This design was run with modified .lib files in place of the original ASAP7 PDK's. Gate delays, capacitances and power were changed (see the excerpt below), so these are not the results of the original ASAP7. The PDK's .lef, .gds and wire RC files are unchanged.

File: src/rtl/pipelined_add_sub.sv
`default_nettype none
// ============================================================================
// Module      : pipelined_add_sub
// Description : Carry-slice pipelined adder/subtractor with valid/ready flow
// Revision    : 1.0 - initial release
// ============================================================================
module pipelined_add_sub #(
  parameter int WIDTH  = 16,
  parameter int STAGES = 4
) (
  input  logic             clk,
  input  logic             rst_n,
  input  logic             in_valid,
  output logic             in_ready,
  input  logic [WIDTH-1:0] a,
  input  logic [WIDTH-1:0] b,
  input  logic             cin,
  input  logic             sub,
  output logic             out_valid,
  input  logic             out_ready,
  output logic [WIDTH-1:0] sum,
  output logic             cout,
  output logic             ovf
);

  localparam int SLICE = WIDTH / STAGES;

  // Rank k holds the state leaving stage k; rank STAGES-1 is the output register.
  logic             r_v   [STAGES];
  logic             r_sub [STAGES];
  logic             r_c   [STAGES];
  logic [WIDTH-1:0] r_a   [STAGES];
  logic [WIDTH-1:0] r_b   [STAGES];
  logic [WIDTH-1:0] r_s   [STAGES];
  logic             r_ovf;
  logic             w_stall;

  assign out_valid = r_v[STAGES-1];
  assign w_stall   = out_valid & ~out_ready;
  assign in_ready  = ~w_stall;
  assign sum       = r_s[STAGES-1];
  assign cout      = r_c[STAGES-1];
  assign ovf       = r_ovf;

  for (genvar k = 0; k < STAGES; k++) begin : g_stage
    localparam int LO = k * SLICE;

    logic             w_v;
    logic             w_sub;
    logic             w_c;
    logic [WIDTH-1:0] w_a;
    logic [WIDTH-1:0] w_b;
    logic [WIDTH-1:0] w_s;
    logic [SLICE-1:0] w_bm;
    logic [SLICE-1:0] w_slice;
    logic             w_co;
    logic [WIDTH-1:0] w_s_nxt;

    if (k == 0) begin : g_head
      // Subtract is a + ~b + ~cin, so the incoming borrow is inverted here once.
      assign w_v   = in_valid;
      assign w_sub = sub;
      assign w_c   = cin ^ sub;
      assign w_a   = a;
      assign w_b   = b;
      assign w_s   = '0;
    end else begin : g_body
      assign w_v   = r_v[k-1];
      assign w_sub = r_sub[k-1];
      assign w_c   = r_c[k-1];
      assign w_a   = r_a[k-1];
      assign w_b   = r_b[k-1];
      assign w_s   = r_s[k-1];
    end

    assign w_bm = w_b[LO +: SLICE] ^ {SLICE{w_sub}};
    assign {w_co, w_slice} = {1'b0, w_a[LO +: SLICE]} + {1'b0, w_bm}
                           + {{SLICE{1'b0}}, w_c};

    always_comb begin
      w_s_nxt              = w_s;
      w_s_nxt[LO +: SLICE] = w_slice;
    end

    always_ff @(posedge clk or negedge rst_n) begin
      if (!rst_n) begin
        r_v[k]   <= 1'b0;
        r_sub[k] <= 1'b0;
        r_c[k]   <= 1'b0;
        r_a[k]   <= '0;
        r_b[k]   <= '0;
        r_s[k]   <= '0;
      end else if (!w_stall) begin
        r_v[k]   <= w_v;
        r_sub[k] <= w_sub;
        r_c[k]   <= w_co;
        r_a[k]   <= w_a;
        r_b[k]   <= w_b;
        r_s[k]   <= w_s_nxt;
      end
    end

    if (k == STAGES - 1) begin : g_tail
      // Top slice is processed here, so the sign bits are all visible in this stage.
      always_ff @(posedge clk or negedge rst_n) begin
        if (!rst_n) begin
          r_ovf <= 1'b0;
        end else if (!w_stall) begin
          r_ovf <= (w_a[WIDTH-1] == w_bm[SLICE-1]) && (w_slice[SLICE-1] != w_a[WIDTH-1]);
        end
      end
    end
  end

endmodule
`default_nettype wire

File: config.mk
export PLATFORM = asap7
export DESIGN_NAME = pipelined_add_sub
export DESIGN_NICKNAME = d
export VERILOG_FILES = /design/src/rtl/pipelined_add_sub.sv
export SDC_FILE = /design/constraint.sdc
export NUM_CORES = 1
export LEC_CHECK = 0
export CORE_MARGIN = 0.5
export CORE_UTILIZATION = 45
export CORNER = TC
export DETAILED_ROUTE_END_ITERATION = 10
export DONT_BUFFER_PORTS = 1
export PLACE_DENSITY = 0.7
export REMOVE_ABC_BUFFERS = 1
export SLEW_MARGIN = 20
export SYNTH_ARGS = -nofsm -noshare
export SYNTH_HDL_FRONTEND = slang
export SYNTH_SLANG_ARGS = --single-unit
export TC_NLDM_LIB_FILES = /design/modified/asap7sc7p5t_AO_RVT_TT_nldm_211120.lib /design/modified/asap7sc7p5t_INVBUF_RVT_TT_nldm_220122.lib /design/modified/asap7sc7p5t_OA_RVT_TT_nldm_211120.lib /design/modified/asap7sc7p5t_SIMPLE_RVT_TT_nldm_211120.lib /design/modified/asap7sc7p5t_SEQ_RVT_TT_nldm_220123.lib
File: constraint.sdc
# times in ps, capacitances in fF
create_clock -name clk -period 410 [get_ports clk]
set_input_delay 61.5 -clock clk [delete_from_list [all_inputs] [get_ports clk]]
set_output_delay 61.5 -clock clk [all_outputs]
set_load 10 [all_outputs]
File: asap7_excerpts/config.mk
# Excerpt of asap7/config.mk
# A value set with ?= is a default, which the design's own settings replace.
export DONT_USE_CELLS          = *x1p*_ASAP7* *xp*_ASAP7*
export DONT_USE_CELLS          += SDF* ICG*
export PLACE_DENSITY ?= 0.60
export MIN_ROUTING_LAYER       ?= M2
export MIN_CLK_ROUTING_LAYER   ?= M4
export MAX_ROUTING_LAYER       ?= M7
File: asap7_excerpts/tech.lef
# Excerpt of asap7/lef/asap7_tech_1x_201209.lef
LAYER M2
  TYPE ROUTING ;
  DIRECTION HORIZONTAL ;
  WIDTH 0.018 ;
  PITCH 0.045 0.036 ;
END M2
LAYER M3
  TYPE ROUTING ;
  DIRECTION VERTICAL ;
  PITCH 0.036 ;
  WIDTH 0.018 ;
END M3
LAYER M4
  TYPE ROUTING ;
  DIRECTION HORIZONTAL ;
  PITCH 0.048 ;
  WIDTH 0.024 ;
END M4
LAYER M5
  TYPE ROUTING ;
  DIRECTION VERTICAL ;
  PITCH 0.048 ;
  WIDTH 0.024 ;
END M5
LAYER M6
  TYPE ROUTING ;
  DIRECTION HORIZONTAL ;
  PITCH 0.064 ;
  WIDTH 0.032 ;
END M6
LAYER M7
  TYPE ROUTING ;
  DIRECTION VERTICAL ;
  PITCH 0.064 ;
  WIDTH 0.032 ;
  TYPE ROUTING ;
  DIRECTION VERTICAL ;
END M7
# Excerpt of asap7/lef/asap7sc7p5t_28_R_1x_220121a.lef
SITE asap7sc7p5t
  CLASS CORE ;
  SIZE 0.054 BY 0.270 ;
END asap7sc7p5t
File: asap7_excerpts/setRC.tcl
# Excerpt of asap7/setRC.tcl
# kohm/um and fF/um, for estimates until the routed wires are extracted.
set_layer_rc -layer M2 -resistance 4.62311E-02 -capacitance 1.84542E-01
set_layer_rc -layer M3 -resistance 3.63251E-02 -capacitance 1.53955E-01
set_layer_rc -layer M4 -resistance 2.03083E-02 -capacitance 1.89434E-01
set_layer_rc -layer M5 -resistance 1.93005E-02 -capacitance 1.71593E-01
set_layer_rc -layer M6 -resistance 1.18619E-02 -capacitance 1.76146E-01
set_layer_rc -layer M7 -resistance 1.25311E-02 -capacitance 1.47030E-01
set_wire_rc -signal -resistance 3.23151E-02 -capacitance 1.73323E-01
set_wire_rc -clock -resistance 5.13971E-02 -capacitance 1.44549E-01
File: asap7_excerpts/modified/cells.lib
/* modified .lib (not the original values) */
/* Excerpt of the modified library that the flow read. It holds, for a selection of cell families,
   the type with the most total area after synthesis (run 1). Some cells of the worst setup path
   after layout (run 1) are included. Some of that path's arcs have their delay table, with only the
   index points near the path's slews and loads. Of an arc's conditions, only those that set its
   delay on the path are kept. The other tables are samples, cut to their first index points. Units
   and nominal conditions, the same in each file, are given once. Everything else is left out. */
/* /design/modified/asap7sc7p5t_AO_RVT_TT_nldm_211120.lib (modified) */
library (asap7sc7p5t_AO_RVT_TT_nldm_211120) {
  delay_model : table_lookup;
  capacitive_load_unit (1,ff);
  leakage_power_unit : "1pW";
  time_unit : "1ps";
  voltage_unit : "1V";
  nom_voltage : 0.7;
  lu_table_template (delay_template_7x7_x1) {
    variable_1 : input_net_transition;
    variable_2 : total_output_net_capacitance;
  }
  power_lut_template (power_template_7x7_x1) {
    variable_1 : input_transition_time;
    variable_2 : total_output_net_capacitance;
  }
  cell (AO21x1_ASAP7_75t_R) {
    area : 0.08748;
    pin (Y) {
      direction : output;
      function : "(A1 * A2) + (B)";
      timing () {
        related_pin : "A2";
        timing_sense : positive_unate;
        timing_type : combinational;
        cell_fall (delay_template_7x7_x1) {
          index_1 ("5, 10");
          index_2 ("0.72, 1.44, 2.88");
          values ( \
            "24.3801, 28.2714, 35.0181", \
            "26.214, 30.1099, 36.7224" \
          );
        }
      }
    }
    pin (A1) {
      direction : input;
      capacitance : 0.372537;
    }
    pin (A2) {
      direction : input;
      capacitance : 0.381913;
    }
    pin (B) {
      direction : input;
      capacitance : 0.382394;
    }
  }
  cell (AOI21x1_ASAP7_75t_R) {
    area : 0.11664;
    leakage_power () {
      value : 161.238;
    }
    pin (Y) {
      direction : output;
      function : "(!A1 * !B) + (!A2 * !B)";
      internal_power () {
        related_pin : "B";
        when : "(!A1 * !A2)";
        rise_power (power_template_7x7_x1) {
          index_1 ("5, 10, 20");
          index_2 ("0.36, 0.72");
          values ( \
            "0.263803, 0.267908", \
            "0.257828, 0.262934", \
            "0.257556, 0.257493" \
          );
        }
      }
    }
    pin (A1) {
      direction : input;
      capacitance : 0.745388;
    }
    pin (A2) {
      direction : input;
      capacitance : 0.645404;
    }
    pin (B) {
      direction : input;
      capacitance : 0.760028;
    }
  }
}
/* /design/modified/asap7sc7p5t_INVBUF_RVT_TT_nldm_220122.lib (modified) */
library (asap7sc7p5t_INVBUF_RVT_TT_nldm_211120) {
  lu_table_template (delay_template_7x7_x1) {
    variable_1 : input_net_transition;
    variable_2 : total_output_net_capacitance;
  }
  power_lut_template (power_template_7x7_x1) {
    variable_1 : input_transition_time;
    variable_2 : total_output_net_capacitance;
  }
  cell (BUFx2_ASAP7_75t_R) {
    area : 0.0729;
    leakage_power () {
      value : 210.096;
    }
    pin (Y) {
      direction : output;
      function : "A";
      timing () {
        related_pin : "A";
        timing_sense : positive_unate;
        timing_type : combinational;
        cell_rise (delay_template_7x7_x1) {
          index_1 ("5, 10");
          index_2 ("1.44, 2.88, 5.76");
          values ( \
            "17.4819, 20.9046, 27.0723", \
            "19.317, 22.6678, 28.9485" \
          );
        }
      }
      internal_power () {
        related_pin : "A";
        rise_power (power_template_7x7_x1) {
          index_1 ("5, 10, 20");
          index_2 ("1.44, 2.88");
          values ( \
            "0.140772, 0.147504", \
            "0.13782, 0.143993", \
            "0.131674, 0.135615" \
          );
        }
      }
    }
    pin (A) {
      direction : input;
      capacitance : 0.438109;
    }
  }
  cell (INVx1_ASAP7_75t_R) {
    area : 0.04374;
    leakage_power () {
      value : 54.2283;
    }
    pin (Y) {
      direction : output;
      function : "!A";
      timing () {
        related_pin : "A";
        timing_sense : negative_unate;
        timing_type : combinational;
        cell_rise (delay_template_7x7_x1) {
          index_1 ("5, 10, 20");
          index_2 ("0.72, 1.44, 2.88");
          values ( \
            "6.69994, 9.54601, 15.1082", \
            "8.43838, 11.2674, 16.7935", \
            "11.2454, 14.8105, 20.5297" \
          );
        }
      }
    }
    pin (A) {
      direction : input;
      capacitance : 0.557935;
    }
  }
}
/* /design/modified/asap7sc7p5t_OA_RVT_TT_nldm_211120.lib (modified) */
library (asap7sc7p5t_OA_RVT_TT_nldm_211120) {
  lu_table_template (delay_template_7x7_x1) {
    variable_1 : input_net_transition;
    variable_2 : total_output_net_capacitance;
  }
  cell (OA211x2_ASAP7_75t_R) {
    area : 0.11664;
    pin (Y) {
      direction : output;
      function : "(A1 * B * C) + (A2 * B * C)";
      timing () {
        related_pin : "B";
        timing_sense : positive_unate;
        timing_type : combinational;
        when : "(A1 * A2 * C)";
        cell_fall (delay_template_7x7_x1) {
          index_1 ("5, 10, 20");
          index_2 ("1.44, 2.88");
          values ( \
            "42.4589, 47.3099", \
            "44.5708, 49.4625", \
            "48.5643, 53.4324" \
          );
        }
      }
    }
    pin (A1) {
      direction : input;
      capacitance : 0.497854;
    }
    pin (A2) {
      direction : input;
      capacitance : 0.527246;
    }
    pin (B) {
      direction : input;
      capacitance : 0.401688;
    }
    pin (C) {
      direction : input;
      capacitance : 0.412543;
    }
  }
  cell (OA21x2_ASAP7_75t_R) {
    area : 0.10206;
    leakage_power () {
      value : 215.165;
    }
    pin (Y) {
      direction : output;
      function : "(A1 * B) + (A2 * B)";
    }
    pin (A1) {
      direction : input;
      capacitance : 0.565778;
    }
    pin (A2) {
      direction : input;
      capacitance : 0.596589;
    }
    pin (B) {
      direction : input;
      capacitance : 0.584107;
    }
  }
}
/* /design/modified/asap7sc7p5t_SIMPLE_RVT_TT_nldm_211120.lib (modified) */
library (asap7sc7p5t_SIMPLE_RVT_TT_nldm_211120) {
  lu_table_template (delay_template_7x7_x1) {
    variable_1 : input_net_transition;
    variable_2 : total_output_net_capacitance;
  }
  cell (AND2x2_ASAP7_75t_R) {
    area : 0.08748;
    leakage_power () {
      value : 133.31;
    }
    pin (Y) {
      direction : output;
      function : "(A * B)";
      timing () {
        related_pin : "A";
        timing_sense : positive_unate;
        timing_type : combinational;
        cell_rise (delay_template_7x7_x1) {
          index_1 ("5, 10");
          index_2 ("1.44, 2.88, 5.76");
          values ( \
            "24.1346, 28.585, 36.3171", \
            "25.639, 30.076, 37.8379" \
          );
        }
      }
    }
    pin (A) {
      direction : input;
      capacitance : 0.362494;
    }
    pin (B) {
      direction : input;
      capacitance : 0.394741;
    }
  }
  cell (FAx1_ASAP7_75t_R) {
    area : 0.20412;
    leakage_power () {
      value : 263.114;
    }
    pin (CON) {
      direction : output;
      function : "(!A * !B) + (!A * !CI) + (!B * !CI)";
      timing () {
        related_pin : "CI";
        timing_sense : negative_unate;
        timing_type : combinational;
        when : "(A * !B)";
        cell_fall (delay_template_7x7_x1) {
          index_1 ("10, 20");
          index_2 ("1.44, 2.88");
          values ( \
            "22.6766, 32.1644", \
            "26.215, 35.8098" \
          );
        }
      }
    }
    pin (SN) {
      direction : output;
      function : "(A * B * !CI) + (A * !B * CI) + (!A * B * CI) + (!A * !B * !CI)";
      timing () {
        related_pin : "B";
        timing_sense : non_unate;
        timing_type : combinational;
        cell_rise (delay_template_7x7_x1) {
          index_1 ("10, 20");
          index_2 ("0.72, 1.44, 2.88");
          values ( \
            "39.165, 53.8146, 82.7442", \
            "42.7325, 57.3683, 86.3874" \
          );
        }
      }
    }
    pin (A) {
      direction : input;
      capacitance : 1.24233;
    }
    pin (B) {
      direction : input;
      capacitance : 1.35776;
    }
    pin (CI) {
      direction : input;
      capacitance : 1.01623;
    }
  }
  cell (NAND2x1_ASAP7_75t_R) {
    area : 0.08748;
    leakage_power () {
      value : 149.626;
    }
    pin (Y) {
      direction : output;
      function : "(!A) + (!B)";
      timing () {
        related_pin : "A";
        timing_sense : negative_unate;
        timing_type : combinational;
        cell_rise (delay_template_7x7_x1) {
          index_1 ("5, 10, 20");
          index_2 ("0.72, 1.44");
          values ( \
            "8.61299, 11.0733", \
            "10.0368, 12.5778", \
            "13.0731, 15.5662" \
          );
        }
      }
    }
    pin (A) {
      direction : input;
      capacitance : 0.683226;
    }
    pin (B) {
      direction : input;
      capacitance : 0.683328;
    }
  }
  cell (NOR2x1_ASAP7_75t_R) {
    area : 0.08748;
    leakage_power () {
      value : 118.991;
    }
    pin (Y) {
      direction : output;
      function : "(!A * !B)";
      timing () {
        related_pin : "A";
        timing_sense : negative_unate;
        timing_type : combinational;
        cell_rise (delay_template_7x7_x1) {
          index_1 ("5, 10");
          index_2 ("0.72, 1.44");
          values ( \
            "9.59102, 12.4904", \
            "11.1448, 14.0671" \
          );
        }
      }
    }
    pin (A) {
      direction : input;
      capacitance : 0.781061;
    }
    pin (B) {
      direction : input;
      capacitance : 0.7934;
    }
  }
  cell (OR2x2_ASAP7_75t_R) {
    area : 0.08748;
    leakage_power () {
      value : 229.785;
    }
    pin (Y) {
      direction : output;
      function : "(A) + (B)";
      timing () {
        related_pin : "B";
        timing_sense : positive_unate;
        timing_type : combinational;
        cell_fall (delay_template_7x7_x1) {
          index_1 ("20, 40, 80, 160");
          index_2 ("1.44, 2.88");
          values ( \
            "23.7699, 26.7491", \
            "28.9415, 31.9655", \
            "36.2399, 39.3988", \
            "46.1999, 49.6227" \
          );
        }
      }
    }
    pin (A) {
      direction : input;
      capacitance : 0.395239;
    }
    pin (B) {
      direction : input;
      capacitance : 0.406196;
    }
  }
  cell (TIEHIx1_ASAP7_75t_R) {
    area : 0.04374;
    leakage_power () {
      value : 1.52569;
    }
    pin (H) {
      direction : output;
      function : "1";
    }
  }
  cell (XNOR2x2_ASAP7_75t_R) {
    area : 0.16038;
    leakage_power () {
      value : 378.459;
    }
    pin (Y) {
      direction : output;
      function : "(A * B) + (!A * !B)";
    }
    pin (A) {
      direction : input;
      capacitance : 0.729491;
    }
    pin (B) {
      direction : input;
      capacitance : 0.705261;
    }
  }
  cell (XOR2x2_ASAP7_75t_R) {
    area : 0.16038;
    pin (Y) {
      direction : output;
      function : "(A * !B) + (!A * B)";
      timing () {
        related_pin : "A";
        timing_sense : negative_unate;
        timing_type : combinational;
        when : "B";
        cell_rise (delay_template_7x7_x1) {
          index_1 ("40, 80");
          index_2 ("1.44, 2.88");
          values ( \
            "40.1237, 43.7355", \
            "47.231, 50.8239" \
          );
        }
      }
    }
    pin (A) {
      direction : input;
      capacitance : 0.690628;
    }
    pin (B) {
      direction : input;
      capacitance : 0.729023;
    }
  }
}
/* /design/modified/asap7sc7p5t_SEQ_RVT_TT_nldm_220123.lib (modified) */
library (asap7sc7p5t_SEQ_RVT_TT_nldm_220123) {
  lu_table_template (delay_template_7x7) {
    variable_1 : input_net_transition;
    variable_2 : total_output_net_capacitance;
  }
  power_lut_template (passive_power_template_7x1) {
    variable_1 : input_transition_time;
  }
  cell (DFFASRHQNx1_ASAP7_75t_R) {
    area : 0.37908;
    leakage_power () {
      value : 438.604;
    }
    pin (QN) {
      direction : output;
      function : "IQN";
      timing () {
        related_pin : "CLK";
        timing_sense : non_unate;
        timing_type : rising_edge;
        cell_fall (delay_template_7x7) {
          index_1 ("10, 20, 40");
          index_2 ("2.88, 5.76, 11.52");
          values ( \
            "86.8712, 103.792, 131.032", \
            "91.1058, 108.03, 135.272", \
            "98.2471, 115.176, 142.438" \
          );
        }
      }
    }
    pin (CLK) {
      direction : input;
      capacitance : 0.384206;
      internal_power () {
        when : "(!D * !RESETN * !SETN * !QN)";
        rise_power (passive_power_template_7x1) {
          index_1 ("5, 10");
          values ( \
            "0.221622, 0.21921" \
          );
        }
      }
    }
    pin (D) {
      direction : input;
      capacitance : 0.466194;
    }
    pin (RESETN) {
      direction : input;
      capacitance : 0.614026;
    }
    pin (SETN) {
      direction : input;
      capacitance : 0.895944;
    }
    ff (IQN,IQNN) {
      clear : "!SETN";
      clocked_on : "CLK";
      next_state : "!D";
      preset : "!RESETN";
    }
  }
}
Results with the modified .lib:
### Use of the excerpt's cells after synthesis (run 1)

Cells by type
* DFFASRHQNx1: number 100, total area 37.908 µm²
* AOI21x1: number 40, total area 4.666 µm²
* BUFx2: number 59, total area 4.301 µm²
* AND2x2: number 47, total area 4.112 µm²
* AO21x1: number 36, total area 3.149 µm²
* OA21x2: number 26, total area 2.654 µm²
* NAND2x1: number 29, total area 2.537 µm²
* FAx1: number 12, total area 2.449 µm²
* NOR2x1: number 28, total area 2.449 µm²
* XNOR2x2: number 15, total area 2.406 µm²
* INVx1: number 43, total area 1.881 µm²
* XOR2x2: number 10, total area 1.604 µm²
* OA211x2: number 7, total area 0.816 µm²
* OR2x2: number 3, total area 0.262 µm²
* TIEHIx1: number 1, total area 0.044 µm²
* other types (8): number 15, total area 1.881 µm²
* all cells: number 471, total area 73.119 µm²

### Worst setup path after layout (run 1), arc by arc

Extracted parasitics: loads include the wires, and delays are computed at the effective capacitance, not at the whole load.

* path kind: register to register
* clock arrival at the launching flip-flop: 65.0 ps

Arc by arc
* DFFASRHQNx1: arc CLK->QN, edges rise->fall, wire delay to the input 0.0 ps, input slew 26.6 ps, fanout 6, load 4.49 fF, arc delay 102.8 ps, output arrival 167.8 ps
* XOR2x2: arc A->Y, edges fall->rise, wire delay to the input 0.3 ps, input slew 64.0 ps, fanout 1, load 1.21 fF, arc delay 43.8 ps, output arrival 211.8 ps
* FAx1: arc CI->CON, edges rise->fall, wire delay to the input 0.1 ps, input slew 11.9 ps, fanout 3, load 1.80 fF, arc delay 25.7 ps, output arrival 237.7 ps
* OR2x2: arc B->Y, edges fall->fall, wire delay to the input 0.2 ps, input slew 40.5 ps, fanout 2, load 1.12 fF, arc delay 28.3 ps, output arrival 266.2 ps
* AO21x1: arc A2->Y, edges fall->fall, wire delay to the input 0.1 ps, input slew 9.4 ps, fanout 1, load 0.45 fF, arc delay 24.5 ps, output arrival 290.8 ps
* OA211x2: arc B->Y, edges fall->fall, wire delay to the input 0.0 ps, input slew 11.7 ps, fanout 1, load 1.45 fF, arc delay 45.2 ps, output arrival 336.0 ps
* FAx1: arc B->SN, edges fall->rise, wire delay to the input 0.1 ps, input slew 18.5 ps, fanout 1, load 0.48 fF, arc delay 37.3 ps, output arrival 373.4 ps
* AO21x1: arc A1->Y, edges rise->rise, wire delay to the input 0.0 ps, input slew 38.5 ps, fanout 1, load 0.59 fF, arc delay 28.8 ps, output arrival 402.3 ps

* arrival time: 402.4 ps
* required time: 456.7 ps
* path slack: 54.3 ps

Results with the modified .lib:
==> report_table.html, run 1 <==
<table>
<tr><th>Metric</th><th>Value</th></tr>
<tr><th colspan="2">Synthesis</th></tr>
<tr><td>Post-synthesis cell area</td><td>73.12 um^2</td></tr>
<tr><td>Post-synth cell types</td><td>23</td></tr>
<tr><td>Mapped Cells</td><td>471</td></tr>
<tr><td>Total number of yosys warnings</td><td>1</td></tr>
<tr><td>Post-synthesis register bit count</td><td>100</td></tr>
<tr><td>Per-instance average area after synthesis</td><td>0.1552 um^2</td></tr>
<tr><td>Seq/Total Area, Yosys</td><td>0.5184</td></tr>
<tr><th colspan="2">STA</th></tr>
<tr><td>Transition time at the pin with the least slew margin</td><td>137.6 ps</td></tr>
<tr><td>Post-layout worst setup margin</td><td>54.30 ps</td></tr>
<tr><td>Setup Viol. Count Final</td><td>0</td></tr>
<tr><td>Max-slew violation count</td><td>0</td></tr>
<tr><td>Post-route fraction of the period consumed by the critical path</td><td>0.8676</td></tr>
<tr><td>Fin Clk Skew</td><td>4.287 ps</td></tr>
<tr><td>Slew Limit Headroom</td><td>0.5701</td></tr>
<tr><td>Total count of hold-check failures in the final report</td><td>0</td></tr>
<tr><td>Setup_tns</td><td>0 ps</td></tr>
<tr><td>Final worst path period need</td><td>355.7 ps</td></tr>
<tr><td>Max frequency</td><td>2.811 GHz</td></tr>
<tr><td>RSZ-0062 raised after global routing</td><td>false</td></tr>
<tr><th colspan="2">Floorplan</th></tr>
<tr><td>Area of the die</td><td>189.0 um^2</td></tr>
<tr><td>Area of the core</td><td>161.0 um^2</td></tr>
<tr><td>Die extent in y</td><td>13.75 um</td></tr>
<tr><td>Top-level I/O count</td><td>58</td></tr>
<tr><td>Std cell rows</td><td>47</td></tr>
<tr><td>Initial Util</td><td>0.4541</td></tr>
<tr><td>Die width</td><td>13.75 um</td></tr>
<tr><th colspan="2">Detailed routing</th></tr>
<tr><td>Final WL</td><td>1.042 mm</td></tr>
<tr><td>Remaining DRCs</td><td>0</td></tr>
<tr><td>Final routed wire length divided by cell count</td><td>1.586 um</td></tr>
<tr><td>Via density</td><td>6.105</td></tr>
<tr><td>Drt first pass iters</td><td>3</td></tr>
<tr><td>Remaining number of nets flagged by the antenna check after routing</td><td>0</td></tr>
<tr><td>Routed via count</td><td>4011</td></tr>
<tr><td>Number of DRC markers in iteration 0</td><td>149</td></tr>
<tr><th colspan="2">Placed design</th></tr>
<tr><td>Inst Count DP</td><td>612</td></tr>
<tr><td>Total of buffers placed on input and output ports</td><td>0</td></tr>
<tr><td>Detailed placement HPWL</td><td>669.6 um</td></tr>
<tr><td>Pre-CTS setup slack</td><td>48.36 ps</td></tr>
<tr><td>Gpl congestion</td><td>0.5213</td></tr>
<tr><th colspan="2">Clock tree</th></tr>
<tr><td>CTS tree</td><td>built</td></tr>
<tr><td>Clock Path Buffers</td><td>2</td></tr>
<tr><td>Cell at the root of the clock tree</td><td>BUFx4_ASAP7_75t_R</td></tr>
<tr><td>CTS H-tree depth</td><td>3</td></tr>
<tr><td>Clock latency reported for the late side of the worst-skew pair</td><td>66 ps</td></tr>
<tr><td>Clock-pin slew on the worst setup and hold paths</td><td>27 ps</td></tr>
<tr><td>Number of CTS-inserted buffers</td><td>9</td></tr>
<tr><td>CTS Sinks</td><td>100</td></tr>
<tr><th colspan="2">Worst setup path</th></tr>
<tr><td>Sequence of cells on the critical path</td><td>XOR2x2 &gt; FAx1 &gt; OR2x2 &gt; AO21x1 &gt; OA211x2 &gt; FAx1 &gt; AO21x1</td></tr>
<tr><td>Worst setup path class</td><td>reg2reg</td></tr>
<tr><td>Kind of start point of the critical path</td><td>flop</td></tr>
<tr><td>Maximum cell stage delay along the critical path</td><td>103 ps</td></tr>
<tr><td>CP Max Fanout</td><td>6</td></tr>
<tr><td>Worst-path cell with the longest stage delay</td><td>DFFASRHQNx1_ASAP7_75t_R</td></tr>
<tr><td>Required time of the worst setup path</td><td>457 ps</td></tr>
<tr><td>Crit path DAT</td><td>402 ps</td></tr>
<tr><td>Sort of element at the end of the critical path</td><td>flop</td></tr>
<tr><td>Depth of the most critical reg-to-reg path</td><td>7</td></tr>
<tr><th colspan="2">Layout</th></tr>
<tr><td>Sequential cell area in the final layout</td><td>37.91 um^2</td></tr>
<tr><td>Final Net Count</td><td>608</td></tr>
<tr><td>Fill cells</td><td>805</td></tr>
<tr><td>Area of combinational cells with multiple inputs</td><td>28.91 um^2</td></tr>
<tr><td>Area overhead of the layout relative to synthesis</td><td>10.49%</td></tr>
<tr><td>Number of standard cells in the final layout excluding fillers</td><td>657</td></tr>
<tr><td>Antenna diode count</td><td>0</td></tr>
<tr><td>Layout cell share with drive strength beyond 1</td><td>0.3002</td></tr>
<tr><td>Commonest cells after routing, fill and taps aside</td><td>DFFASRHQNx1_ASAP7_75t_R (100), TIEHIx1_ASAP7_75t_R (100), AND2x2_ASAP7_75t_R (47)</td></tr>
<tr><th colspan="2">Power</th></tr>
<tr><td>Leakage dissipation</td><td>65.65 nW</td></tr>
<tr><td>VDD IR max</td><td>3.421 mV</td></tr>
<tr><td>Pwr dens</td><td>15220 mW/mm^2</td></tr>
<tr><th colspan="2">Global routing</th></tr>
<tr><td>Global route total overflow</td><td>0</td></tr>
<tr><td>Vias in the first global route</td><td>4033</td></tr>
<tr><td>Global-route wire length before repair</td><td>1.812 mm</td></tr>
<tr><td>Largest net degree at the start of global routing</td><td>101</td></tr>
<tr><td>Total GRT Usage</td><td>0.07283</td></tr>
<tr><th colspan="2">Status</th></tr>
<tr><td>Status</td><td>finished, final reports clean</td></tr>
<tr><th colspan="2">Min path</th></tr>
<tr><td>Path category of the worst min-delay check</td><td>in2reg</td></tr>
<tr><td>Depth of the worst hold-timing path</td><td>2</td></tr>
<tr><th colspan="2">Run</th></tr>
<tr><td>Max-cap violations</td><td>0</td></tr>
</table>
[routing by layer]
layer	global-route usage	vias to the layer above	wire, um	part of all wire
M3	0.1414	149	516	0.50
M4	0.02313	33	59	0.057
M1	-	1497	-	-
M7	0	-	0	0
M6	0	0	0	0
M5	0.02563	0	28	0.027
M2	0.1687	2332	437	0.42
[stage by stage]
| stage | area [um^2] | hold slack (ps) | utilization | power (mW) |
|---|---|---|---|---|
| after detailed placement | 76.78 | 35.78 | 0.4768 | 1.091 |
| final | 80.79 | 7.170 | 0.5017 | 1.230 |
| after floorplan | 73.15 | 34.83 | - | 1.052 |
| after CTS | 80.71 | 0.4272 | 0.5012 | 1.241 |
| after global placement | 76.78 | 35.94 | 0.4768 | 1.081 |
| after global routing | 80.79 | 5.045 | 0.5017 | 1.290 |
[power breakdown]
group	total, mW	internal [mW]	switching [mW]
logic	0.630	0.292	0.338
clock network	0.142	0.0598	0.0825
registers	0.457	0.389	0.0680
[registers in the layout, indices dropped and copies added, names as in the netlist]
signal	flops
cout	1
g_stage.w_a	24
g_stage.w_b	24
g_stage.w_c	3
g_stage.w_s	24
g_stage.w_sub	3
g_stage.w_v	3
out_valid	1
ovf	1
sum	16
[kinds of logic (layout without fill, tap and decap cells)]
family	Yosys count	count (layout)	synth area share
fa+ha+maj	14	14	0.03709
buf+inv	103	96	0.08554
simple gates	111	111	0.1332
other cells	1	100	0.0005982
compound gates	117	117	0.1703
flops	100	100	0.5184
xor+xnor	25	25	0.05484
[path summary, 6_finish.rpt]
kind,startpoint,end,slack (ps)
hold reg to reg,g_stage[3].w_v,out_valid,63
max in group asynchronous,rst_n,g_stage[2].w_s[6],347
min in group asynchronous,rst_n,g_stage[3].w_s[7],14
setup / recovery,g_stage[1].w_sub,g_stage[2].w_s[7],54
hold / removal,a[1],g_stage[1].w_s[1],7
setup reg to reg,g_stage[1].w_sub,g_stage[2].w_s[7],54
[final cells by class]
| type | instances | share of cell area |
|---|---|---|
| Clock buffer | 14 | 0.02057 |
| Clock inverter | 2 | 0.001624 |
| Inverter | 44 | 0.02472 |
| Multi-Input combinational cell | 267 | 0.3579 |
| Sequential cell | 100 | 0.4692 |
| Tap cell | 94 | 0.03393 |
| Tie cell | 100 | 0.05414 |
| Timing Repair Buffer | 36 | 0.03790 |
[cell usage after synthesis, drive strengths merged]
cell / n / area share
DFFASRHQN: 100 / 0.52
BUF: 59 / 0.059
AND2: 47 / 0.056
INV: 44 / 0.027
AOI21: 40 / 0.064
AO21: 36 / 0.043
NAND2: 29 / 0.035
NOR2: 28 / 0.033
OA21: 26 / 0.036
XNOR2: 15 / 0.033
FA: 12 / 0.033
XOR2: 10 / 0.022
OA211: 7 / 0.011
OA22: 4 / 0.0080
OR2: 4 / 0.0052
AOI211: 2 / 0.0048
MAJ: 2 / 0.0036
OAI21: 2 / 0.0032
OR3: 2 / 0.0024
AND3: 1 / 0.0012
TIEHI: 1 / 0.00060
[critical path: cells and delay by family (launching register included)]
family	cells	cell delay, ps
xor+xnor	1	44
fa+ha+maj	2	63
flops	1	103
simple gates	1	28
compound gates	3	99
[what timing repair did]
action,in CTS,in global routing
setup buffers,0,0
endpoints found under the hold margin,127,23
hold buffers,28,1
No activity file was read; power rests on OpenSTA's default activity.
==> inputs of run 2 (changes only) <==
- CORE_MARGIN: 0.5 -> unset
Results with the modified .lib:
==> run 2 against run 1 <==
Compared with the run above: global-route usage is 0.74 points lower; clock skew is 0.31 ps lower; cell area about the same; die area is 15% higher; total power grew 0.14%; core utilization rose by 1.1 points; highest routed layer unchanged; register-to-register slack is essentially flat; first-iteration DRC count shrank 26%.
==> report_table.html, run 2 (same netlist as run 1, synthesis figures left out) <==
<table>
<tr><th>Metric</th><th>Value</th></tr>
<tr><th colspan="2">Status</th></tr>
<tr><td>Status</td><td>finished, final reports clean</td></tr>
<tr><th colspan="2">Worst setup path</th></tr>
<tr><td>Required time of the worst setup path</td><td>455 ps (about the same)</td></tr>
<tr><td>Buf/Inv on CP</td><td>0 (unchanged)</td></tr>
<tr><td>Depth of the most critical reg-to-reg path</td><td>7 (unchanged)</td></tr>
<tr><td>Worst reg2reg startpoint</td><td>g_stage[1].w_sub</td></tr>
<tr><td>Cell type group with the largest total delay on the critical path</td><td>flip-flops</td></tr>
<tr><td>Slack of the worst reg-to-reg path</td><td>56 ps (about the same)</td></tr>
<tr><td>Worst R2R End</td><td>g_stage[2].w_s[7]</td></tr>
<tr><td>Worst setup path class</td><td>reg2reg</td></tr>
<tr><td>Kind of start point of the critical path</td><td>flop</td></tr>
<tr><td>Worst-path cell with the longest stage delay</td><td>DFFASRHQNx1_ASAP7_75t_R</td></tr>
<tr><td>Maximum cell stage delay along the critical path</td><td>102 ps (about the same)</td></tr>
<tr><td>Worst setup path startpoint</td><td>g_stage[1].w_sub</td></tr>
<tr><td>Sequence of cells on the critical path</td><td>XOR2x2 &gt; FAx1 &gt; OR2x2 &gt; AO21x1 &gt; OA211x2 &gt; FAx1 &gt; AO21x1</td></tr>
<tr><td>CP Max Fanout</td><td>6 (unchanged)</td></tr>
<tr><td>Termination of the worst setup path</td><td>g_stage[2].w_s[7]</td></tr>
<tr><td>Worst path depth</td><td>7 (unchanged)</td></tr>
<tr><td>Crit path DAT</td><td>400 ps (-3 ps)</td></tr>
<tr><td>Sort of element at the end of the critical path</td><td>flop</td></tr>
<tr><th colspan="2">Global routing</th></tr>
<tr><td>Vias in the first global route</td><td>4020 (-0.32%)</td></tr>
<tr><td>Global-route wire length before repair</td><td>1.835 mm (+1.3%)</td></tr>
<tr><td>Global route total overflow</td><td>0 (unchanged)</td></tr>
<tr><td>Total GRT Usage</td><td>0.06538 (-0.007443)</td></tr>
<tr><td>GRT M2 Usage</td><td>0.1441 (-0.02458)</td></tr>
<tr><td>Largest net degree at the start of global routing</td><td>101 (unchanged)</td></tr>
<tr><td>GR M4 Demand/Resource</td><td>0.02409 (+0.0009625)</td></tr>
<tr><td>Most Used Layer, Global Route</td><td>M2</td></tr>
<tr><td>M3 global-route usage</td><td>0.1294 (-0.01202)</td></tr>
<tr><th colspan="2">Detailed routing</th></tr>
<tr><td>Final routed wire length divided by cell count</td><td>1.630 um (+2.7%)</td></tr>
<tr><td>Remaining number of nets flagged by the antenna check after routing</td><td>0 (unchanged)</td></tr>
<tr><td>DR WL M3</td><td>521 um (+0.97%)</td></tr>
<tr><td>Routed length on M4</td><td>86 um (+46%)</td></tr>
<tr><td>Routed via count</td><td>3963 (-1.2%)</td></tr>
<tr><td>Number of DRC markers in iteration 0</td><td>111 (-26%)</td></tr>
<tr><td>Via density</td><td>6.041 (-1.0%)</td></tr>
<tr><td>Final WL</td><td>1.069 mm (+2.6%)</td></tr>
<tr><td>M2 routed wirelength after detailed routing</td><td>421 um (-3.7%)</td></tr>
<tr><td>Remaining DRCs</td><td>0 (unchanged)</td></tr>
<tr><td>Drt first pass iters</td><td>4 (+1)</td></tr>
<tr><th colspan="2">Power</th></tr>
<tr><td>Pwr dens</td><td>15250 mW/mm^2 (+0.16%)</td></tr>
<tr><td>Design Power</td><td>1.232 mW (+0.14%)</td></tr>
<tr><td>Flop pwr share</td><td>0.371 (about the same)</td></tr>
<tr><td>VDD IR max</td><td>2.898 mV (-15%)</td></tr>
<tr><td>Share of power burned in combinational logic</td><td>0.514 (about the same)</td></tr>
<tr><td>Net Sw Power</td><td>0.4919 mW (+0.65%)</td></tr>
<tr><td>Part of the power in the clock network</td><td>0.115 (about the same)</td></tr>
<tr><td>Switching portion of total power</td><td>0.3994 (+0.002002)</td></tr>
<tr><td>Leakage dissipation</td><td>65.63 nW (about the same)</td></tr>
<tr><td>Internal</td><td>0.7397 mW (-0.19%)</td></tr>
<tr><th colspan="2">Clock tree</th></tr>
<tr><td>CTS tree</td><td>built</td></tr>
<tr><td>CTS H-tree depth</td><td>3 (unchanged)</td></tr>
<tr><td>Clock latency reported for the late side of the worst-skew pair</td><td>64 ps (-2 ps)</td></tr>
<tr><td>Clock-pin slew on the worst setup and hold paths</td><td>27 ps (about the same)</td></tr>
<tr><td>Number of CTS-inserted buffers</td><td>9 (unchanged)</td></tr>
<tr><td>Cell at the root of the clock tree</td><td>BUFx4_ASAP7_75t_R</td></tr>
<tr><td>CTS Sinks</td><td>100 (unchanged)</td></tr>
<tr><td>Clock Path Buffers</td><td>2 (unchanged)</td></tr>
<tr><th colspan="2">STA</th></tr>
<tr><td>Post-route fraction of the period consumed by the critical path</td><td>0.8639 (-0.003639)</td></tr>
<tr><td>Worst slack on hold paths</td><td>7.600 ps (+0.4298 ps)</td></tr>
<tr><td>Max-slew violation count</td><td>0 (unchanged)</td></tr>
<tr><td>Transition time at the pin with the least slew margin</td><td>158.0 ps (+20.41 ps)</td></tr>
<tr><td>Setup Viol. Count Final</td><td>0 (unchanged)</td></tr>
<tr><td>Max frequency</td><td>2.823 GHz (+0.42%)</td></tr>
<tr><td>Fin Clk Skew</td><td>3.976 ps (-0.3104 ps)</td></tr>
<tr><td>Final worst path period need</td><td>354.2 ps (-1.492 ps)</td></tr>
<tr><td>RSZ-0062 raised after global routing</td><td>false</td></tr>
<tr><td>Slew Limit Headroom</td><td>0.5063 (-0.06377)</td></tr>
<tr><td>Total count of hold-check failures in the final report</td><td>0 (unchanged)</td></tr>
<tr><th colspan="2">Layout</th></tr>
<tr><td>Commonest cells after routing, fill and taps aside</td><td>DFFASRHQNx1_ASAP7_75t_R (100), TIEHIx1_ASAP7_75t_R (100), AND2x2_ASAP7_75t_R (47)</td></tr>
<tr><td>Core utilization of the finished layout</td><td>0.5125 (+0.01081)</td></tr>
<tr><td>Antenna diode count</td><td>0 (unchanged)</td></tr>
<tr><td>Final Net Count</td><td>609 (+0.16%)</td></tr>
<tr><td>Number of standard cells in the final layout excluding fillers</td><td>656 (-0.15%)</td></tr>
<tr><td>Layout cell share with drive strength beyond 1</td><td>0.3014 (+0.001241)</td></tr>
<tr><td>Area overhead of the layout relative to synthesis</td><td>10.47% (about the same)</td></tr>
<tr><th colspan="2">Floorplan</th></tr>
<tr><td>Area of the die</td><td>217.4 um^2 (+15%)</td></tr>
<tr><td>Std cell rows</td><td>46 (-2.1%)</td></tr>
<tr><td>Top-level I/O count</td><td>58 (unchanged)</td></tr>
<tr><td>Die extent in y</td><td>14.75 um (+7.3%)</td></tr>
<tr><td>Area of the core</td><td>157.6 um^2 (-2.1%)</td></tr>
<tr><td>Initial Util</td><td>0.4639 (+0.009870)</td></tr>
<tr><td>Die width</td><td>14.75 um (+7.3%)</td></tr>
<tr><th colspan="2">Placed design</th></tr>
<tr><td>Detailed placement HPWL</td><td>721.6 um (+7.8%)</td></tr>
<tr><td>Gpl congestion</td><td>0.5502 (+5.5%)</td></tr>
<tr><td>Inst Count DP</td><td>611 (-0.16%)</td></tr>
<tr><td>Total of buffers placed on input and output ports</td><td>0 (unchanged)</td></tr>
<tr><th colspan="2">Run</th></tr>
<tr><td>Max-cap violations</td><td>0 (unchanged)</td></tr>
<tr><th colspan="2">Min path</th></tr>
<tr><td>Path category of the worst min-delay check</td><td>in2reg</td></tr>
</table>
[run 2: cell types whose count changed in the layout (fill, tap and decap cells not counted)]
cell / change
BUFx6f_ASAP7_75t_R: -1
BUFx3_ASAP7_75t_R: +2
BUFx2_ASAP7_75t_R: -2
INVx3_ASAP7_75t_R: +1
INVx4_ASAP7_75t_R: +1
[run 2: power groups by stage]
| stage | clock network, mW | logic (mW) | registers (mW) |
|---|---|---|---|
| 4_1_cts | 0.147 | 0.638 | 0.459 |
| 6_report | 0.142 | 0.633 | 0.457 |
| 5_1_grt | 0.155 | 0.669 | 0.466 |
| 3_5_place_dp | 0 | 0.627 | 0.466 |
| 2_1_floorplan | 0 | 0.593 | 0.459 |
| 3_3_place_gp | 0 | 0.618 | 0.464 |
[run 2: how the worst min path moves through the flow]
stage / slack, ps / depth (start not counted) / endpoint / start
global placement: 36 / 0 / sum[11] / rst_n
global route: 4 / 2 / g_stage[1].w_s[1] / a[1]
floorplan: 35 / 0 / cout / rst_n
CTS: 7 / 2 / g_stage[1].w_s[1] / a[1]
detailed placement: 36 / 0 / sum[11] / rst_n
finish: 8 / 2 / g_stage[1].w_s[1] / a[1]
[run 2: area by class of cell]
type	count	area, um^2
Multi-Input combinational cell	267	28.91
Clock buffer	12	1.516
Inverter	44	1.997
Tap cell	92	2.683
Fill cell	765	76.84
Timing Repair Buffer	37	3.091
Tie cell	100	4.374
Sequential cell	100	37.91
Clock inverter	4	0.2916
[run 2: worst reg2reg max path, delay by kind of cell, from the launching register on]
family | cells | stage delay [ps]
AO/OA/AOI/OAI | 3 | 100
AND/OR/NAND/NOR | 1 | 28
XOR/XNOR | 1 | 43
adder cells (fa/ha/maj) | 2 | 63
flip-flops | 1 | 102
[run 2: stage by stage]
step	TNS, ps	setup slack (ps)	instance area [um^2]
4_1_cts	0	52.52	80.77
6_report	0	55.79	80.77
3_5_place_dp	0	49.71	76.75
2_1_floorplan	-30297	-345.6	73.15
3_3_place_gp	0	61.83	76.75
5_1_grt	0	38.59	80.77
[run 2: what timing repair did]
action / 4_1_cts / 5_1_grt
hold buffers: 29 / 0
setup buffers: 0 / 0
hold endpoints to repair: 127 / 0
[run 2: metal layers]
| layer | share of wire | vias up |
|---|---|---|
| M1 | - | 1500 |
| M2 | 0.39 | 2253 |
| M3 | 0.49 | 167 |
| M4 | 0.080 | 43 |
| M5 | 0.036 | 0 |
| M6 | 0 | 0 |
| M7 | 0 | - |
==> inputs of run 3 (changes only) <==
- GPL_TIMING_DRIVEN: unset -> 0
- HOLD_SLACK_MARGIN: unset -> 15.0
Results with the modified .lib:
==> run 3 against run 2 <==
Compared with the run above: cell area is 3.6% higher; core utilization is 1.8 points higher; clock-buffer cell count is 1 higher; flip-flop and latch count stayed put; die area stayed put; cell count is 4.1% higher; critical path depth is 3 lower; clock skew is 0.59 ps higher; global-route usage hardly changed; setup slack worse by 43 ps; worst hold slack better by 16 ps; maximum frequency is 11% lower.
==> report_table.html, run 3 (same netlist as run 1, synthesis figures left out) <==
<table>
<tr><th>Metric</th><th>Value</th></tr>
<tr><th colspan="2">Clock tree</th></tr>
<tr><td>Clock-pin slew on the worst setup and hold paths</td><td>27 ps (about the same)</td></tr>
<tr><td>Cell at the root of the clock tree</td><td>BUFx4_ASAP7_75t_R</td></tr>
<tr><td>Clock latency reported for the late side of the worst-skew pair</td><td>65 ps (about the same)</td></tr>
<tr><td>CTS tree</td><td>built</td></tr>
<tr><td>CTS H-tree depth</td><td>3 (unchanged)</td></tr>
<tr><td>Number of CTS-inserted buffers</td><td>9 (unchanged)</td></tr>
<tr><td>CTS Sinks</td><td>100 (unchanged)</td></tr>
<tr><td>Clock Path Buffers</td><td>2 (unchanged)</td></tr>
<tr><td>Post-CTS setup buffers</td><td>0 (unchanged)</td></tr>
<tr><th colspan="2">STA</th></tr>
<tr><td>Post-route fraction of the period consumed by the critical path</td><td>0.9685 (+0.1046)</td></tr>
<tr><td>Total count of hold-check failures in the final report</td><td>0 (unchanged)</td></tr>
<tr><td>Worst slack on hold paths</td><td>23.42 ps (+15.82 ps)</td></tr>
<tr><td>Fin Clk Skew</td><td>4.570 ps (+0.5938 ps)</td></tr>
<tr><td>Slew Limit Headroom</td><td>0.5805 (+0.07420)</td></tr>
<tr><td>Setup_tns</td><td>0 ps (unchanged)</td></tr>
<tr><td>Final worst path period need</td><td>397.1 ps (+42.88 ps)</td></tr>
<tr><td>Max frequency</td><td>2.518 GHz (-11%)</td></tr>
<tr><td>RSZ-0062 raised after global routing</td><td>false</td></tr>
<tr><td>Setup Viol. Count Final</td><td>0 (unchanged)</td></tr>
<tr><td>Transition time at the pin with the least slew margin</td><td>134.2 ps (-23.75 ps)</td></tr>
<tr><td>Max-slew violation count</td><td>0 (unchanged)</td></tr>
<tr><td>Post-layout worst setup margin</td><td>12.91 ps (-42.88 ps)</td></tr>
<tr><th colspan="2">Power</th></tr>
<tr><td>Flop pwr share</td><td>0.366 (-0.005)</td></tr>
<tr><td>Switching portion of total power</td><td>0.3937 (-0.005683)</td></tr>
<tr><td>Internal</td><td>0.7677 mW (+3.8%)</td></tr>
<tr><td>Pwr dens</td><td>15140 mW/mm^2 (-0.74%)</td></tr>
<tr><td>Part of the power in the clock network</td><td>0.121 (+0.006)</td></tr>
<tr><td>VDD IR max</td><td>2.972 mV (+2.6%)</td></tr>
<tr><td>Design Power</td><td>1.266 mW (+2.8%)</td></tr>
<tr><td>Net Sw Power</td><td>0.4985 mW (+1.3%)</td></tr>
<tr><td>Share of power burned in combinational logic</td><td>0.514 (about the same)</td></tr>
<tr><td>Leakage dissipation</td><td>71.10 nW (+8.3%)</td></tr>
<tr><th colspan="2">Detailed routing</th></tr>
<tr><td>Remaining DRCs</td><td>0 (unchanged)</td></tr>
<tr><td>DR WL M3</td><td>546 um (+4.8%)</td></tr>
<tr><td>Number of DRC markers in iteration 0</td><td>123 (+11%)</td></tr>
<tr><td>Remaining number of nets flagged by the antenna check after routing</td><td>0 (unchanged)</td></tr>
<tr><td>M2 routed wirelength after detailed routing</td><td>411 um (-2.4%)</td></tr>
<tr><td>Drt first pass iters</td><td>3 (-1)</td></tr>
<tr><td>Final WL</td><td>1.079 mm (+0.94%)</td></tr>
<tr><td>Routed length on M4</td><td>95 um (+10%)</td></tr>
<tr><td>Final routed wire length divided by cell count</td><td>1.580 um (-3.1%)</td></tr>
<tr><td>Via density</td><td>5.955 (-1.4%)</td></tr>
<tr><td>Routed via count</td><td>4067 (+2.6%)</td></tr>
<tr><th colspan="2">Min path</th></tr>
<tr><td>Depth of the worst hold-timing path</td><td>3 (+1)</td></tr>
<tr><td>Path category of the worst min-delay check</td><td>in2reg</td></tr>
<tr><th colspan="2">Worst setup path</th></tr>
<tr><td>Required time of the worst setup path</td><td>349 ps (-107 ps)</td></tr>
<tr><td>Worst-path cell with the longest stage delay</td><td>DFFASRHQNx1_ASAP7_75t_R</td></tr>
<tr><td>Cell type group with the largest total delay on the critical path</td><td>buffers and inverters</td></tr>
<tr><td>Worst setup path class</td><td>reg2out</td></tr>
<tr><td>Crit path DAT</td><td>336 ps (-64 ps)</td></tr>
<tr><td>Maximum cell stage delay along the critical path</td><td>93 ps (-9 ps)</td></tr>
<tr><td>Crit path top cell by count</td><td>BUFx16f_ASAP7_75t_R</td></tr>
<tr><td>Sort of element at the end of the critical path</td><td>output port</td></tr>
<tr><td>CP Max Fanout</td><td>46 (+40)</td></tr>
<tr><td>Buf/Inv on CP</td><td>3 (+3)</td></tr>
<tr><td>Kind of start point of the critical path</td><td>flop</td></tr>
<tr><td>Depth of the most critical reg-to-reg path</td><td>8 (+1)</td></tr>
<tr><td>Sequence of cells on the critical path</td><td>NOR2x2 &gt; INVx4 &gt; BUFx16f &gt; BUFx16f</td></tr>
<tr><td>Worst path depth</td><td>4 (-3)</td></tr>
<tr><th colspan="2">Layout</th></tr>
<tr><td>Core utilization of the finished layout</td><td>0.5308 (+0.01832)</td></tr>
<tr><td>Commonest cells after routing, fill and taps aside</td><td>DFFASRHQNx1_ASAP7_75t_R (100), TIEHIx1_ASAP7_75t_R (100), BUFx2_ASAP7_75t_R (58)</td></tr>
<tr><td>Layout cell share with drive strength beyond 1</td><td>0.3350 (+0.03361)</td></tr>
<tr><td>Final Net Count</td><td>636 (+4.4%)</td></tr>
<tr><td>Antenna diode count</td><td>0 (unchanged)</td></tr>
<tr><td>Area overhead of the layout relative to synthesis</td><td>14.42%</td></tr>
<tr><th colspan="2">Floorplan</th></tr>
<tr><td>Area of the core</td><td>157.6 um^2 (unchanged)</td></tr>
<tr><td>Die width</td><td>14.75 um (unchanged)</td></tr>
<tr><td>Area of the die</td><td>217.4 um^2 (unchanged)</td></tr>
<tr><td>Initial Util</td><td>0.4639 (unchanged)</td></tr>
<tr><td>Std cell rows</td><td>46 (unchanged)</td></tr>
<tr><td>Top-level I/O count</td><td>58 (unchanged)</td></tr>
<tr><td>Die extent in y</td><td>14.75 um (unchanged)</td></tr>
<tr><th colspan="2">Run</th></tr>
<tr><td>Max-cap violations</td><td>0 (unchanged)</td></tr>
<tr><th colspan="2">Placed design</th></tr>
<tr><td>Total of buffers placed on input and output ports</td><td>0 (unchanged)</td></tr>
<tr><td>Pre-CTS setup slack</td><td>27.76 ps (-21.95 ps)</td></tr>
<tr><td>Detailed placement HPWL</td><td>725.6 um (+0.55%)</td></tr>
<tr><td>Gpl congestion</td><td>0.5471 (-0.56%)</td></tr>
<tr><th colspan="2">Global routing</th></tr>
<tr><td>Global route total overflow</td><td>0 (unchanged)</td></tr>
<tr><td>Global-route wire length before repair</td><td>1.860 mm (+1.4%)</td></tr>
<tr><td>Total GRT Usage</td><td>0.06581 (+0.0004230)</td></tr>
<tr><td>Vias in the first global route</td><td>4117 (+2.4%)</td></tr>
<tr><td>Largest net degree at the start of global routing</td><td>101 (unchanged)</td></tr>
<tr><th colspan="2">Status</th></tr>
<tr><td>Status</td><td>finished, final reports clean</td></tr>
</table>
[run 3: power groups by stage]
stage	clock [mW]	combinational, mW	sequential [mW]
after floorplan	0	0.593	0.459
after global placement	0	0.637	0.469
after detailed placement	0	0.625	0.471
after CTS	0.157	0.654	0.464
after global routing	0.164	0.688	0.472
final	0.153	0.651	0.463
[run 3: stage by stage]
stage / area, um^2 / std cells
5_1_grt: 83.66 / 683
3_3_place_gp: 75.83 / 603
2_1_floorplan: 73.15 / 511
6_report: 83.66 / 683
3_5_place_dp: 77.27 / 609
4_1_cts: 83.59 / 682
[run 3: worst paths after layout]
path                                           to              from  slack [ps]
worst min register to register          out_valid    g_stage[3].w_v          65
worst max register to register            sum[15]  g_stage[3].w_sub          27
worst min-delay path            g_stage[1].w_s[2]              a[2]          23
worst max-delay path                     in_ready         out_valid          13
min in group asynchronous                 sum[11]             rst_n          30
max in group asynchronous       g_stage[3].w_s[6]             rst_n         331
[run 3: final cells by class]
type / instances / area [um^2]
repair buffers: 64 / 5.730
fillers: 768 / 73.95
clock buffers: 13 / 1.779
multi-input cells: 267 / 28.97
flip-flops and latches: 100 / 37.91
well taps: 92 / 2.683
inverters: 44 / 1.997
tie cells: 100 / 4.374
clock inverters: 3 / 0.2187
[run 3: what timing repair did]
action / in CTS / in global routing
endpoints found under the setup margin: 1 / 0
hold buffers: 57 / 1
endpoints found under the hold margin: 128 / 2
[run 3: worst reg2reg max path, stage delays in order (launching register included)]
cell	delay, ps
DFFASRHQNx1_ASAP7_75t_R	107
XOR2x2_ASAP7_75t_R	42
FAx1_ASAP7_75t_R	34
INVx1_ASAP7_75t_R	23
OA22x2_ASAP7_75t_R	41
OR2x4_ASAP7_75t_R	30
FAx1_ASAP7_75t_R	44
NAND2x1_ASAP7_75t_R	15
OA21x2_ASAP7_75t_R	27
[run 3: layer usage]
layer	vias to the layer above	global-route usage	share of wire
M1	1553	-	-
M2	2314	0.1397	0.38
M3	172	0.1359	0.51
M4	28	0.03205	0.088
M5	0	0.01448	0.025
M6	0	0	0
M7	-	0	0
